--- src/rtl/help_img_scan.sv ---
`default_nettype none
// ============================================================================
// help_img_scan : 640x480@60 VGA scanner that requests help-image pixels from
//                 the ROM reader and drives latency-aligned RGB and syncs.
// Rev 1.0
// ============================================================================
module help_img_scan #(
  parameter int          WIN_X   = 180,
  parameter int          WIN_Y   = 140,
  parameter int          IMG_W   = 280,
  parameter int          IMG_H   = 200,
  parameter int          ROM_LAT = 1,
  parameter logic [11:0] KEY_CLR = 12'hF0F,
  parameter logic [11:0] BG_CLR  = 12'h000,
  parameter int          H_ACT   = 640,
  parameter int          H_FP    = 16,
  parameter int          H_SYNC  = 96,
  parameter int          H_BP    = 48,
  parameter int          V_ACT   = 480,
  parameter int          V_FP    = 10,
  parameter int          V_SYNC  = 2,
  parameter int          V_BP    = 33
) (
  input  logic        clk,
  input  logic        clrn,
  input  logic        en,
  output logic [9:0]  img_x,
  output logic [8:0]  img_y,
  input  logic [11:0] img_clr,
  output logic [3:0]  r,
  output logic [3:0]  g,
  output logic [3:0]  b,
  output logic        hs,
  output logic        vs,
  output logic        showing
);

  localparam logic [9:0] c_h_last = 10'(H_ACT + H_FP + H_SYNC + H_BP - 1);
  localparam logic [9:0] c_v_last = 10'(V_ACT + V_FP + V_SYNC + V_BP - 1);
  localparam logic [9:0] c_h_act  = 10'(H_ACT);
  localparam logic [9:0] c_v_act  = 10'(V_ACT);
  localparam logic [9:0] c_hs_beg = 10'(H_ACT + H_FP);
  localparam logic [9:0] c_hs_end = 10'(H_ACT + H_FP + H_SYNC - 1);
  localparam logic [9:0] c_vs_beg = 10'(V_ACT + V_FP);
  localparam logic [9:0] c_vs_end = 10'(V_ACT + V_FP + V_SYNC - 1);
  localparam logic [9:0] c_wx_beg = 10'(WIN_X);
  localparam logic [9:0] c_wx_end = 10'(WIN_X + IMG_W - 1);
  localparam logic [9:0] c_wy_beg = 10'(WIN_Y);
  localparam logic [9:0] c_wy_end = 10'(WIN_Y + IMG_H - 1);
  // Flag stages ahead of the output register; lines flags up with img_clr.
  localparam int c_dly = ROM_LAT + 1;
  localparam int c_hs  = 4;
  localparam int c_vs  = 3;
  localparam int c_act = 2;
  localparam int c_win = 1;
  localparam int c_shw = 0;

  typedef enum logic {
    ST_HIDDEN = 1'b0,
    ST_SHOWN  = 1'b1
  } state_e;

  logic [9:0]  h_cnt_q, h_cnt_d, v_cnt_q, v_cnt_d;
  logic [9:0]  img_x_q, img_x_d;
  logic [8:0]  img_y_q, img_y_d;
  logic [11:0] clr_q, clr_d;
  logic        hs_q, vs_q;
  state_e      state_q, state_d;
  logic [4:0]  flg_q [c_dly];
  logic [4:0]  w_flg, w_tail;
  logic        w_h_end, w_v_end, w_active, w_in_win, w_hs_raw, w_vs_raw;

  assign w_h_end  = (h_cnt_q == c_h_last);
  assign w_v_end  = (v_cnt_q == c_v_last);
  assign w_active = (h_cnt_q < c_h_act) && (v_cnt_q < c_v_act);
  assign w_hs_raw = !((h_cnt_q >= c_hs_beg) && (h_cnt_q <= c_hs_end));
  assign w_vs_raw = !((v_cnt_q >= c_vs_beg) && (v_cnt_q <= c_vs_end));
  assign w_in_win = (h_cnt_q >= c_wx_beg) && (h_cnt_q <= c_wx_end) &&
                    (v_cnt_q >= c_wy_beg) && (v_cnt_q <= c_wy_end);
  assign w_flg    = {w_hs_raw, w_vs_raw, w_active, w_in_win, (state_q == ST_SHOWN)};
  assign w_tail   = flg_q[c_dly-1];

  always_comb begin
    h_cnt_d = h_cnt_q + 10'd1;
    v_cnt_d = v_cnt_q;
    if (w_h_end) begin
      h_cnt_d = '0;
      v_cnt_d = w_v_end ? '0 : v_cnt_q + 10'd1;
    end
  end

  always_comb begin
    img_x_d = '0;
    img_y_d = '0;
    if (w_in_win) begin
      img_x_d = h_cnt_q - c_wx_beg;
      img_y_d = 9'(v_cnt_q - c_wy_beg);
    end
  end

  // en only takes effect at the last pixel of a frame so no frame is partial.
  always_comb begin
    state_d = state_q;
    if (w_h_end && w_v_end) begin
      state_d = en ? ST_SHOWN : ST_HIDDEN;
    end
  end

  always_comb begin
    clr_d = 12'h000;
    if (w_tail[c_act]) begin
      clr_d = BG_CLR;
      if (w_tail[c_shw] && w_tail[c_win] && (img_clr != KEY_CLR)) begin
        clr_d = img_clr;
      end
    end
  end

  always_ff @(posedge clk or negedge clrn) begin
    if (!clrn) begin
      h_cnt_q <= '0;
      v_cnt_q <= '0;
      img_x_q <= '0;
      img_y_q <= '0;
      state_q <= ST_HIDDEN;
      clr_q   <= '0;
      hs_q    <= 1'b1;
      vs_q    <= 1'b1;
      for (int i = 0; i < c_dly; i++) begin
        flg_q[i] <= 5'b11000;
      end
    end else begin
      h_cnt_q  <= h_cnt_d;
      v_cnt_q  <= v_cnt_d;
      img_x_q  <= img_x_d;
      img_y_q  <= img_y_d;
      state_q  <= state_d;
      clr_q    <= clr_d;
      hs_q     <= w_tail[c_hs];
      vs_q     <= w_tail[c_vs];
      flg_q[0] <= w_flg;
      for (int i = 1; i < c_dly; i++) begin
        flg_q[i] <= flg_q[i-1];
      end
    end
  end

  assign img_x   = img_x_q;
  assign img_y   = img_y_q;
  assign r       = clr_q[11:8];
  assign g       = clr_q[7:4];
  assign b       = clr_q[3:0];
  assign hs      = hs_q;
  assign vs      = vs_q;
  assign showing = (state_q == ST_SHOWN);

endmodule
`default_nettype wire

--- config.mk ---
export PLATFORM = ihp-sg13g2
export DESIGN_NAME = help_img_scan
export DESIGN_NICKNAME = d
export VERILOG_FILES = /design/src/rtl/help_img_scan.sv
export SDC_FILE = /design/constraint.sdc
export NUM_CORES = 1
export LEC_CHECK = 0
export ABC_AREA = 1
export BUFFER_PORTS_ARGS = -buffer_cell sg13g2_buf_2
export CAP_MARGIN = 40
export CORE_UTILIZATION = 50
export CTS_CLUSTER_DIAMETER = 200
export DETAILED_ROUTE_END_ITERATION = 10
export GPL_ROUTABILITY_DRIVEN = 0
export PLACE_DENSITY = 0.84
export RECOVER_POWER = 25
export SYNTH_ARGS = -nofsm -noshare
export SYNTH_HDL_FRONTEND = slang
export SYNTH_SLANG_ARGS = --single-unit
--- constraint.sdc ---
create_clock -name clk -period 1.4 [get_ports clk]
set_clock_uncertainty 0.2 [all_clocks]
set_input_delay 0.28 -clock clk [delete_from_list [all_inputs] [get_ports clk]]
set_output_delay 0.28 -clock clk [all_outputs]
set_load 0.005 [all_outputs]
# --- Yosys cells after proc, flatten, opt, wreduce, memory -nomap -nowiden ---
# Index checks and enable logic that the tools add are counted.
classes:
  add_sub_neg: 4
  magnitude_cmp: 10
  n_eq_ne: 3
  mux: 7
  n_reduce_logical: 11
op_table:
  columns: ["op", "count"]
  rows:
  - ["10-bit by 9-bit <= comparator with 1-bit output, second input constant", 3]
  - ["10-bit two-way mux", 3]
  - ["12-bit two-way mux", 2]
  - ["10-bit by 1-bit adder with 10-bit output, second input constant", 2]
  - ["10-bit equality test, second input constant", 2]
  - ["10-bit by 8-bit greater-or-equal comparator with 1-bit output, second input constant", 2]
  - ["12-bit != test, second input constant", 1]
  - ["10-bit greater-or-equal comparator, second input constant", 1]
  - ["10-bit by 9-bit greater-or-equal comparator with 1-bit output, second input constant", 1]
  - ["10-bit <= comparator, second input constant", 1]
  - ["10-bit < comparator, second input constant", 1]
  - ["10-bit by 9-bit < comparator with 1-bit output, second input constant", 1]
  - ["10-bit by 8-bit subtractor with 10-bit output, second input constant", 1]
  - ["1-bit logical AND", 9]
  - ["9-bit two-way mux", 1]
  - ["9-bit by 8-bit subtractor with 9-bit output, second input constant", 1]
  - ["1-bit zero test", 2]
  - ["1-bit two-way mux", 1]
totals:
  ff_bits: 64
  input_bits: 15

# --- Logic depth before layout (Yosys ltp) ---
# Gate-level depths: netlist (run 1).
depth:
  word_depth: 5
  ltp_mapped: 9
  mapped_depth_nobuf: 9

# --- Worst setup path before layout (run 1) ---
# Ideal clock, no wire load.
synth_path:
  path_type: "register -> register"
  from: "register h_cnt_q[2]"
  to: "register v_cnt_q[3]"
  setup_time_ps: 118
  arrival_time_ps: 839
  setup_slack_ps: 243
  stages_incl_launch_ff: 10
  n_path_buf: 0
  period_less_slack_ps: 1157
  path_cell_list: "dfrbpq_1 > nand2_2 > nor2_2 > inv_2 > nor2_2 > inv_2 > nor2_2 > inv_1 > nand2_1 > nor2_1"
synth_between:
  elab_chain_cells: 1
synth_lines:
  columns: ["element", "line_no", "rtl"]
  rows:
  - ["start: declaration", "63", "logic [9:0] h_cnt_q, h_cnt_d, v_cnt_q, v_cnt_d;"]
  - ["start signal: assignment", "133", "h_cnt_q <= h_cnt_d;"]
  - ["10-bit equality test", "73", "assign w_h_end = (h_cnt_q == c_h_last);"]
  - ["end signal: assignment", "134", "v_cnt_q <= v_cnt_d;"]
  - ["end: declaration", "63", null]
# No other way between the ends.
# A chain may end at the register's enable or synchronous reset.

# --- Worst setup path after layout (run 1) ---
layout_path:
  from: "register h_cnt_q[4]"
  to: "register v_cnt_q[2]"
# The elaborated chain is that of the path after synthesis.

==> metrics.md, run 1 <==
| Metric | Value |
|---|---|
| Status | `finished, violations left` |
| Failing checks | `fanout limit` |
| Clock latency on the worst-skew pair | `0.33 ns` |
| Fillers | `403` |
| # rows | `25` |
| RSZ-0062 raised after global routing | `yes` |
| DP Cell Count | `306` |
| Metal4 usage | `0%` |
| Largest net degree at the start of global routing | `17` |
| First-pass GRT wire length | `11.93 mm` |
| Cell Area, Synth | `0.004654 sq mm` |
| Area leader, netlist | `dfrbpq_1` |
| Yosys top cell area share | `65.26%` |
| Hold Crit Class | `flop to flop` |
| Worst IR drop on VDD | `4.322 mV` |
| Min Tclk post-route | `1.300 ns` |
| Worst Setup End Kind | `flop` |
| YS warnings | `1` |
| Worst path required time | `1.39 ns` |
| Top Usage Layer GRT | `Metal2` |
| Final Total Pwr | `3.765 mW` |
| Via count | `1859` |
| Crit path arrival time | `1.29 ns` |
| Crit-path leading delay family | `simple AND/OR/NAND/NOR gates` |
| CP max stage cell | `dfrbpq_1` |
| Final ANT Viol Nets | `0` |
| N_taps | `0` |
| Final net count | `363` |
| Hold WS | `0.02116 ns` |
| LEAKAGE | `242.4 nW` |
| Drt total wl | `7.671 mm` |
| H-tree depth | `4` |
| Setup crit start kind | `flop` |
| CTS tree | `done` |
| Die area | `0.01729 sq mm` |
| Final TNS setup | `0 ns` |
| Crit path buf inv count | `3` |
| Sequential share of the synthesized area | `65.26%` |
| PortBufs | `46` |
| Tcrit/Tclk final | `92.84%` |
| Root Driver | `buf_4` |
| Power Density | `629.4 mW/mm^2` |
| Final hold violations | `0` |
| Share of cells above drive strength 1 | `24.14%` |
| Slowest stage delay, CP | `0.21 ns` |
| Cells after Synth | `240` |
| Initial Util | `51.30%` |
| Type of the worst setup path | `flop to flop` |
| Metal3 Resource Use GR | `8.913%` |
| Reg clk slew, reported paths | `0.03 ns` |
| Max-Cap Viols | `0` |
| TritonCTS Buffers | `17` |
| CP max FO | `8` |
| GR Util All Layers | `6.461%` |
| Pre-Repair DR Iteration Count | `4` |
| Final cell count without fillers | `348` |
| Vias per inst | `5.342` |
| Sequential cell area | `0.003041 sq mm` |
| Critical Path, Cell by Cell | `inv_2 > nor2_1 > nand3_1 > nor2_2 > buf_8 > buf_2 > a21oi_1 > nor3_1` |
| Initial antenna violation count | `0` |
| Max-fanout violation count | `1` |
| # diodes | `0` |
| Core area | `0.009072 sq mm` |
| Synth top area cells | `dfrbpq_1, nor3_1, xnor2_1, nor2b_1, nor2_1` |
| Final slew viol count | `0` |
| Ports | `49` |
| Max-slew headroom | `91.70%` |
| # DRC | `0` |
| Die width | `131.5 um` |
| FMAX | `0.7693 GHz` |
| Vias in the first global route | `1926` |
| Worst slew pin tran | `0.2082 ns` |
| CTS sink count | `62` |
| Setup violations, final | `0` |
| Unique masters post-synth | `27` |
| Clock buffer depth | `2` |
| WL/cell | `22.04 um` |
| P&R area growth vs syn | `28.54%` |
| Total grt overflow | `0` |
| 1st-iter DRT viols | `132` |
| #FFs+latches synth | `62` |
| Metal2 Use GR | `18.15%` |
| Multi-input logic area | `0.001368 sq mm` |
| Chip height | `131.5 um` |
| HPWL Detailed | `5.438 mm` |
| Avg Synthesized Cell Area | `19.39 sq um` |
[path summary, 6_finish.rpt]
kind                                 start    endpoint  slack (ns)  cells after the start
min in group asynchronous             clrn  h_cnt_q[2]        0.43                      2
worst min register to register     showing    flg_q[5]        0.02                      0
worst max register to register  h_cnt_q[4]  v_cnt_q[2]        0.10                      8
max in group asynchronous             clrn    img_y[4]        0.14                      4
worst max-delay path            h_cnt_q[4]  v_cnt_q[2]        0.10                      8
worst min-delay path               showing    flg_q[5]        0.02                      0
[per-stage QoR]
step	instance area (sq um)	util [%]	setup slack, ns
after floorplan	4661	-	0.2427
after global placement	5235	57.70	0.1007
after detailed placement	5235	57.70	0.03410
after CTS	5964	65.74	0.03598
after global routing	5982	65.94	-0.03189
final	5982	65.94	0.1002
[cells by family (layout without fill, tap and decap cells)]
| kind of cell | after synthesis | in the layout | synth area share, % |
|---|---|---|---|
| simple gates | 113 | 113 | 21.79 |
| flops | 62 | 62 | 65.26 |
| buf+inv | 34 | 141 | 5.185 |
| compound gates | 16 | 16 | 3.235 |
| xor+xnor | 14 | 14 | 4.367 |
| other cells | 1 | 2 | 0.1559 |
[flip-flops by register name, summed over array words and instances (netlist names)]
register / count
v_cnt_q: 10
showing: 1
w_tail: 5
vs: 1
img_y: 8
hs: 1
clr_q: 12
h_cnt_q: 10
flg_q: 5
img_x: 9
[power breakdown]
| part | internal (mW) | switching [mW] | total, mW |
|---|---|---|---|
| Combinational | 0.0428 | 0.0331 | 0.0759 |
| Sequential | 2.36 | 0 | 2.36 |
| Clock | 0.863 | 0.462 | 1.33 |
[synth_stat cells]
cell,n
dfrbpq_1,62
inv_1,25
nor3_1,24
nor2_1,20
nand2_1,18
nor2b_1,17
xnor2_1,13
nand3_1,11
a21oi_1,9
nor2_2,6
o21ai_1,5
buf_1,3
inv_2,3
nand2_2,3
nand4_1,3
nor4_1,3
buf_8,2
nand2b_1,2
nand3b_1,2
nor3_2,2
a21o_1,1
a22oi_1,1
and4_1,1
buf_4,1
nor2b_2,1
tielo,1
xor2_1,1
[cells in the final DEF (no fill, tap or decap), drive strengths merged]
cell,instances
xor2,1
nor2b,18
and4,1
xnor2,13
buf,90
nor2,26
tielo,2
nand3b,2
a21o,1
inv,30
dlygate4sd3,21
dfrbpq,62
a21oi,9
nand2b,2
nand4,3
nor4,3
o21ai,5
nand2,21
nor3,26
nand3,11
a22oi,1
[area by class of cell]
class                   instances  share of cell area (%)
clock inverters                 2                  0.1820
repair buffers                 94                   16.68
flip-flops and latches         62                   50.83
tie cells                       2                  0.2426
multi-input cells             143                   22.87
clock buffers                  17                   6.551
inverters                      28                   2.639
[routing by layer]
| layer | vias up | wire length [um] |
|---|---|---|
| Metal1 | 1037 | - |
| Metal2 | 794 | 4530 |
| Metal3 | 28 | 2978 |
| Metal4 | 0 | 162 |
| Metal5 | - | 0 |
[timing repair]
item                                   4_1_cts  5_1_grt
endpoints found under the hold margin       20        2
setup buffers                                0        2
hold buffers                                20        1
resized for setup                            0        4
setup endpoints to repair                    0       19
(Power assumes the default switching activity.)
==> inputs of run 2 (changes only) <==
- MAX_ROUTING_LAYER: default -> Metal4
==> metrics.md, run 2 (synthesized netlist as in run 1, its figures left out) <==
| Metric | Value |
|---|---|
| Status | `finished, violations left` |
| Failing checks | `fanout limit` |
| WL/cell | `22.01 um` |
| P&R area growth vs syn | `28.30%` |
| CTS tree | `done` |
| CTS sink count | `62` |
| Initial antenna violation count | `0` |
| Max-fanout violation count | `1` |
| Power Density | `629.8 mW/mm^2` |
| Setup violations, final | `0` |
| TritonCTS Buffers | `17` |
| Clock buffer depth | `2` |
| Root Driver | `buf_4` |
| Core area | `0.009072 sq mm` |
| Hold Crit Class | `flop to flop` |
| Metal4 usage | `0.1366%` |
| Final ANT Viol Nets | `0` |
| Critical Path, Cell by Cell | `inv_2 > nor2_1 > nand3_1 > nor2_2 > buf_8 > buf_2 > a21oi_1 > nor3_1` |
| Top Usage Layer GRT | `Metal2` |
| Final net count | `362` |
| GR Util All Layers | `9.001%` |
| Final hold violations | `0` |
| LEAKAGE | `243.3 nW` |
| Slowest stage delay, CP | `0.22 ns` |
| N_taps | `0` |
| Commonest non-fill, non-tap cell in the layout | `dfrbpq_1` |
| Final Total Pwr | `3.761 mW` |
| Crit path buf inv count | `3` |
| Via count | `1860` |
| Share of cells above drive strength 1 | `24.50%` |
| Tcrit/Tclk final | `92.58%` |
| Metal3 Resource Use GR | `8.913%` |
| FMAX | `0.7715 GHz` |
| Multi-input logic area | `0.001375 sq mm` |
| Worst path required time | `1.39 ns` |
| CP max FO | `8` |
| Crit path arrival time | `1.29 ns` |
| Fillers | `401` |
| Most frequent cells in the layout | `dfrbpq_1, buf_2, inv_1, nor3_1, buf_1` |
| First-pass GRT wire length | `12.00 mm` |
| Leading registers by flop count | `clr_q x12, h_cnt_q x10, v_cnt_q x10` |
| Largest net degree at the start of global routing | `17` |
| Die width | `131.5 um` |
| Total grt overflow | `0` |
| HPWL Detailed | `5.438 mm` |
| Worst Setup End Kind | `flop` |
| # diodes | `0` |
| Metal4 wire length | `102 um` |
| Initial Util | `51.30%` |
| Max-Cap Viols | `0` |
| Pre-Repair DR Iteration Count | `4` |
| Sequential cell area | `0.003041 sq mm` |
| Biggest register | `clr_q` |
| Chip height | `131.5 um` |
| Max-slew headroom | `91.56%` |
| Vias in the first global route | `1932` |
| Clock latency on the worst-skew pair | `0.33 ns` |
| DP Cell Count | `306` |
| Metal2 Use GR | `17.98%` |
| Worst slew pin tran | `0.2117 ns` |
| H-tree depth | `4` |
| Ports | `49` |
| Routed length on Metal2 | `4.563 mm` |
| Wire length on Metal3 | `2.972 mm` |
| Largest register FFs | `12` |
| Crit-path leading delay family | `simple AND/OR/NAND/NOR gates` |
| Worst IR drop on VDD | `4.321 mV` |
| CP max stage cell | `dfrbpq_1` |
| Type of the worst setup path | `flop to flop` |
| 1st-iter DRT viols | `109` |
| # DRC | `0` |
| Reg clk slew, reported paths | `0.03 ns` |
| Setup crit start kind | `flop` |
| Final slew viol count | `0` |
| Vias per inst | `5.360` |
| Drt total wl | `7.639 mm` |
| Die area | `0.01729 sq mm` |
| Min Tclk post-route | `1.296 ns` |
| Final cell count without fillers | `347` |
| Layout Utilization | `65.82%` |
| # rows | `25` |
| PortBufs | `46` |
==> run 2: cell count changes in the layout (fill, tap and decap cells not counted) <==
cell           previous run  this run
buf_1                    23        24
dlygate4sd3_1            21        20
buf_2                    47        46
nand2_1                  19        17
nand2_2                   2         4
==> run 2: report_power, final <==
part	total, mW	internal, mW	switching, mW
Combinational	0.0740	0.0410	0.0329
Clock	1.32	0.863	0.460
Sequential	2.36	2.36	0
Total	3.76	3.27	0.493
==> run 2: path summary, 6_finish.rpt <==
check	to	slack, ns	cells after the start	start
hold reg to reg	flg_q[5]	0.02	0	showing
setup reg to reg	v_cnt_q[2]	0.10	8	h_cnt_q[4]
min in group asynchronous	h_cnt_q[2]	0.08	1	clrn
max in group asynchronous	clr_q[3]	0.44	3	clrn
hold / removal	flg_q[5]	0.02	0	showing
setup / recovery	v_cnt_q[2]	0.10	8	h_cnt_q[4]
==> run 2: per-layer routing <==
| metal | vias to the layer above | part of all wire, % |
|---|---|---|
| Metal1 | 1039 | - |
| Metal2 | 799 | 60 |
| Metal3 | 22 | 39 |
| Metal4 | 0 | 1.3 |
| Metal5 | - | 0 |
==> run 2: stage by stage <==
stage               setup TNS (ns)  hold slack (ns)  area [sq um]  setup slack [ns]
floorplan                        0         -0.01642          4661            0.2427
global placement                 0         -0.01624          5235            0.1007
detailed placement               0         -0.01578          5235           0.03410
CTS                              0          0.01844          5964           0.03598
global route              -0.01406          0.03750          5971         -0.008031
finish                           0          0.02098          5971            0.1038
==> run 2: final cells by class <==
class / count / area share (%)
flip-flops and latches: 62 / 50.93
multi-input cells: 143 / 23.03
repair buffers: 93 / 16.41
clock buffers: 17 / 6.563
inverters: 28 / 2.644
tie cells: 2 / 0.2431
clock inverters: 2 / 0.1823
==> run 2: worst reg2reg max path: stages, from the launching register on <==
cell and delay [ns]:
dfrbpq_1 0.22, inv_2 0.07, nor2_1 0.07, nand3_1 0.11, nor2_2 0.11, buf_8 0.10
buf_2 0.09, a21oi_1 0.06, nor3_1 0.11
==> run 2: timing repair <==
item | CTS | global route
endpoints found under the setup margin | 0 | 16
resized for setup | 0 | 5
endpoints found under the hold margin | 20 | 0
hold buffers | 20 | 0
setup buffers | 0 | 2
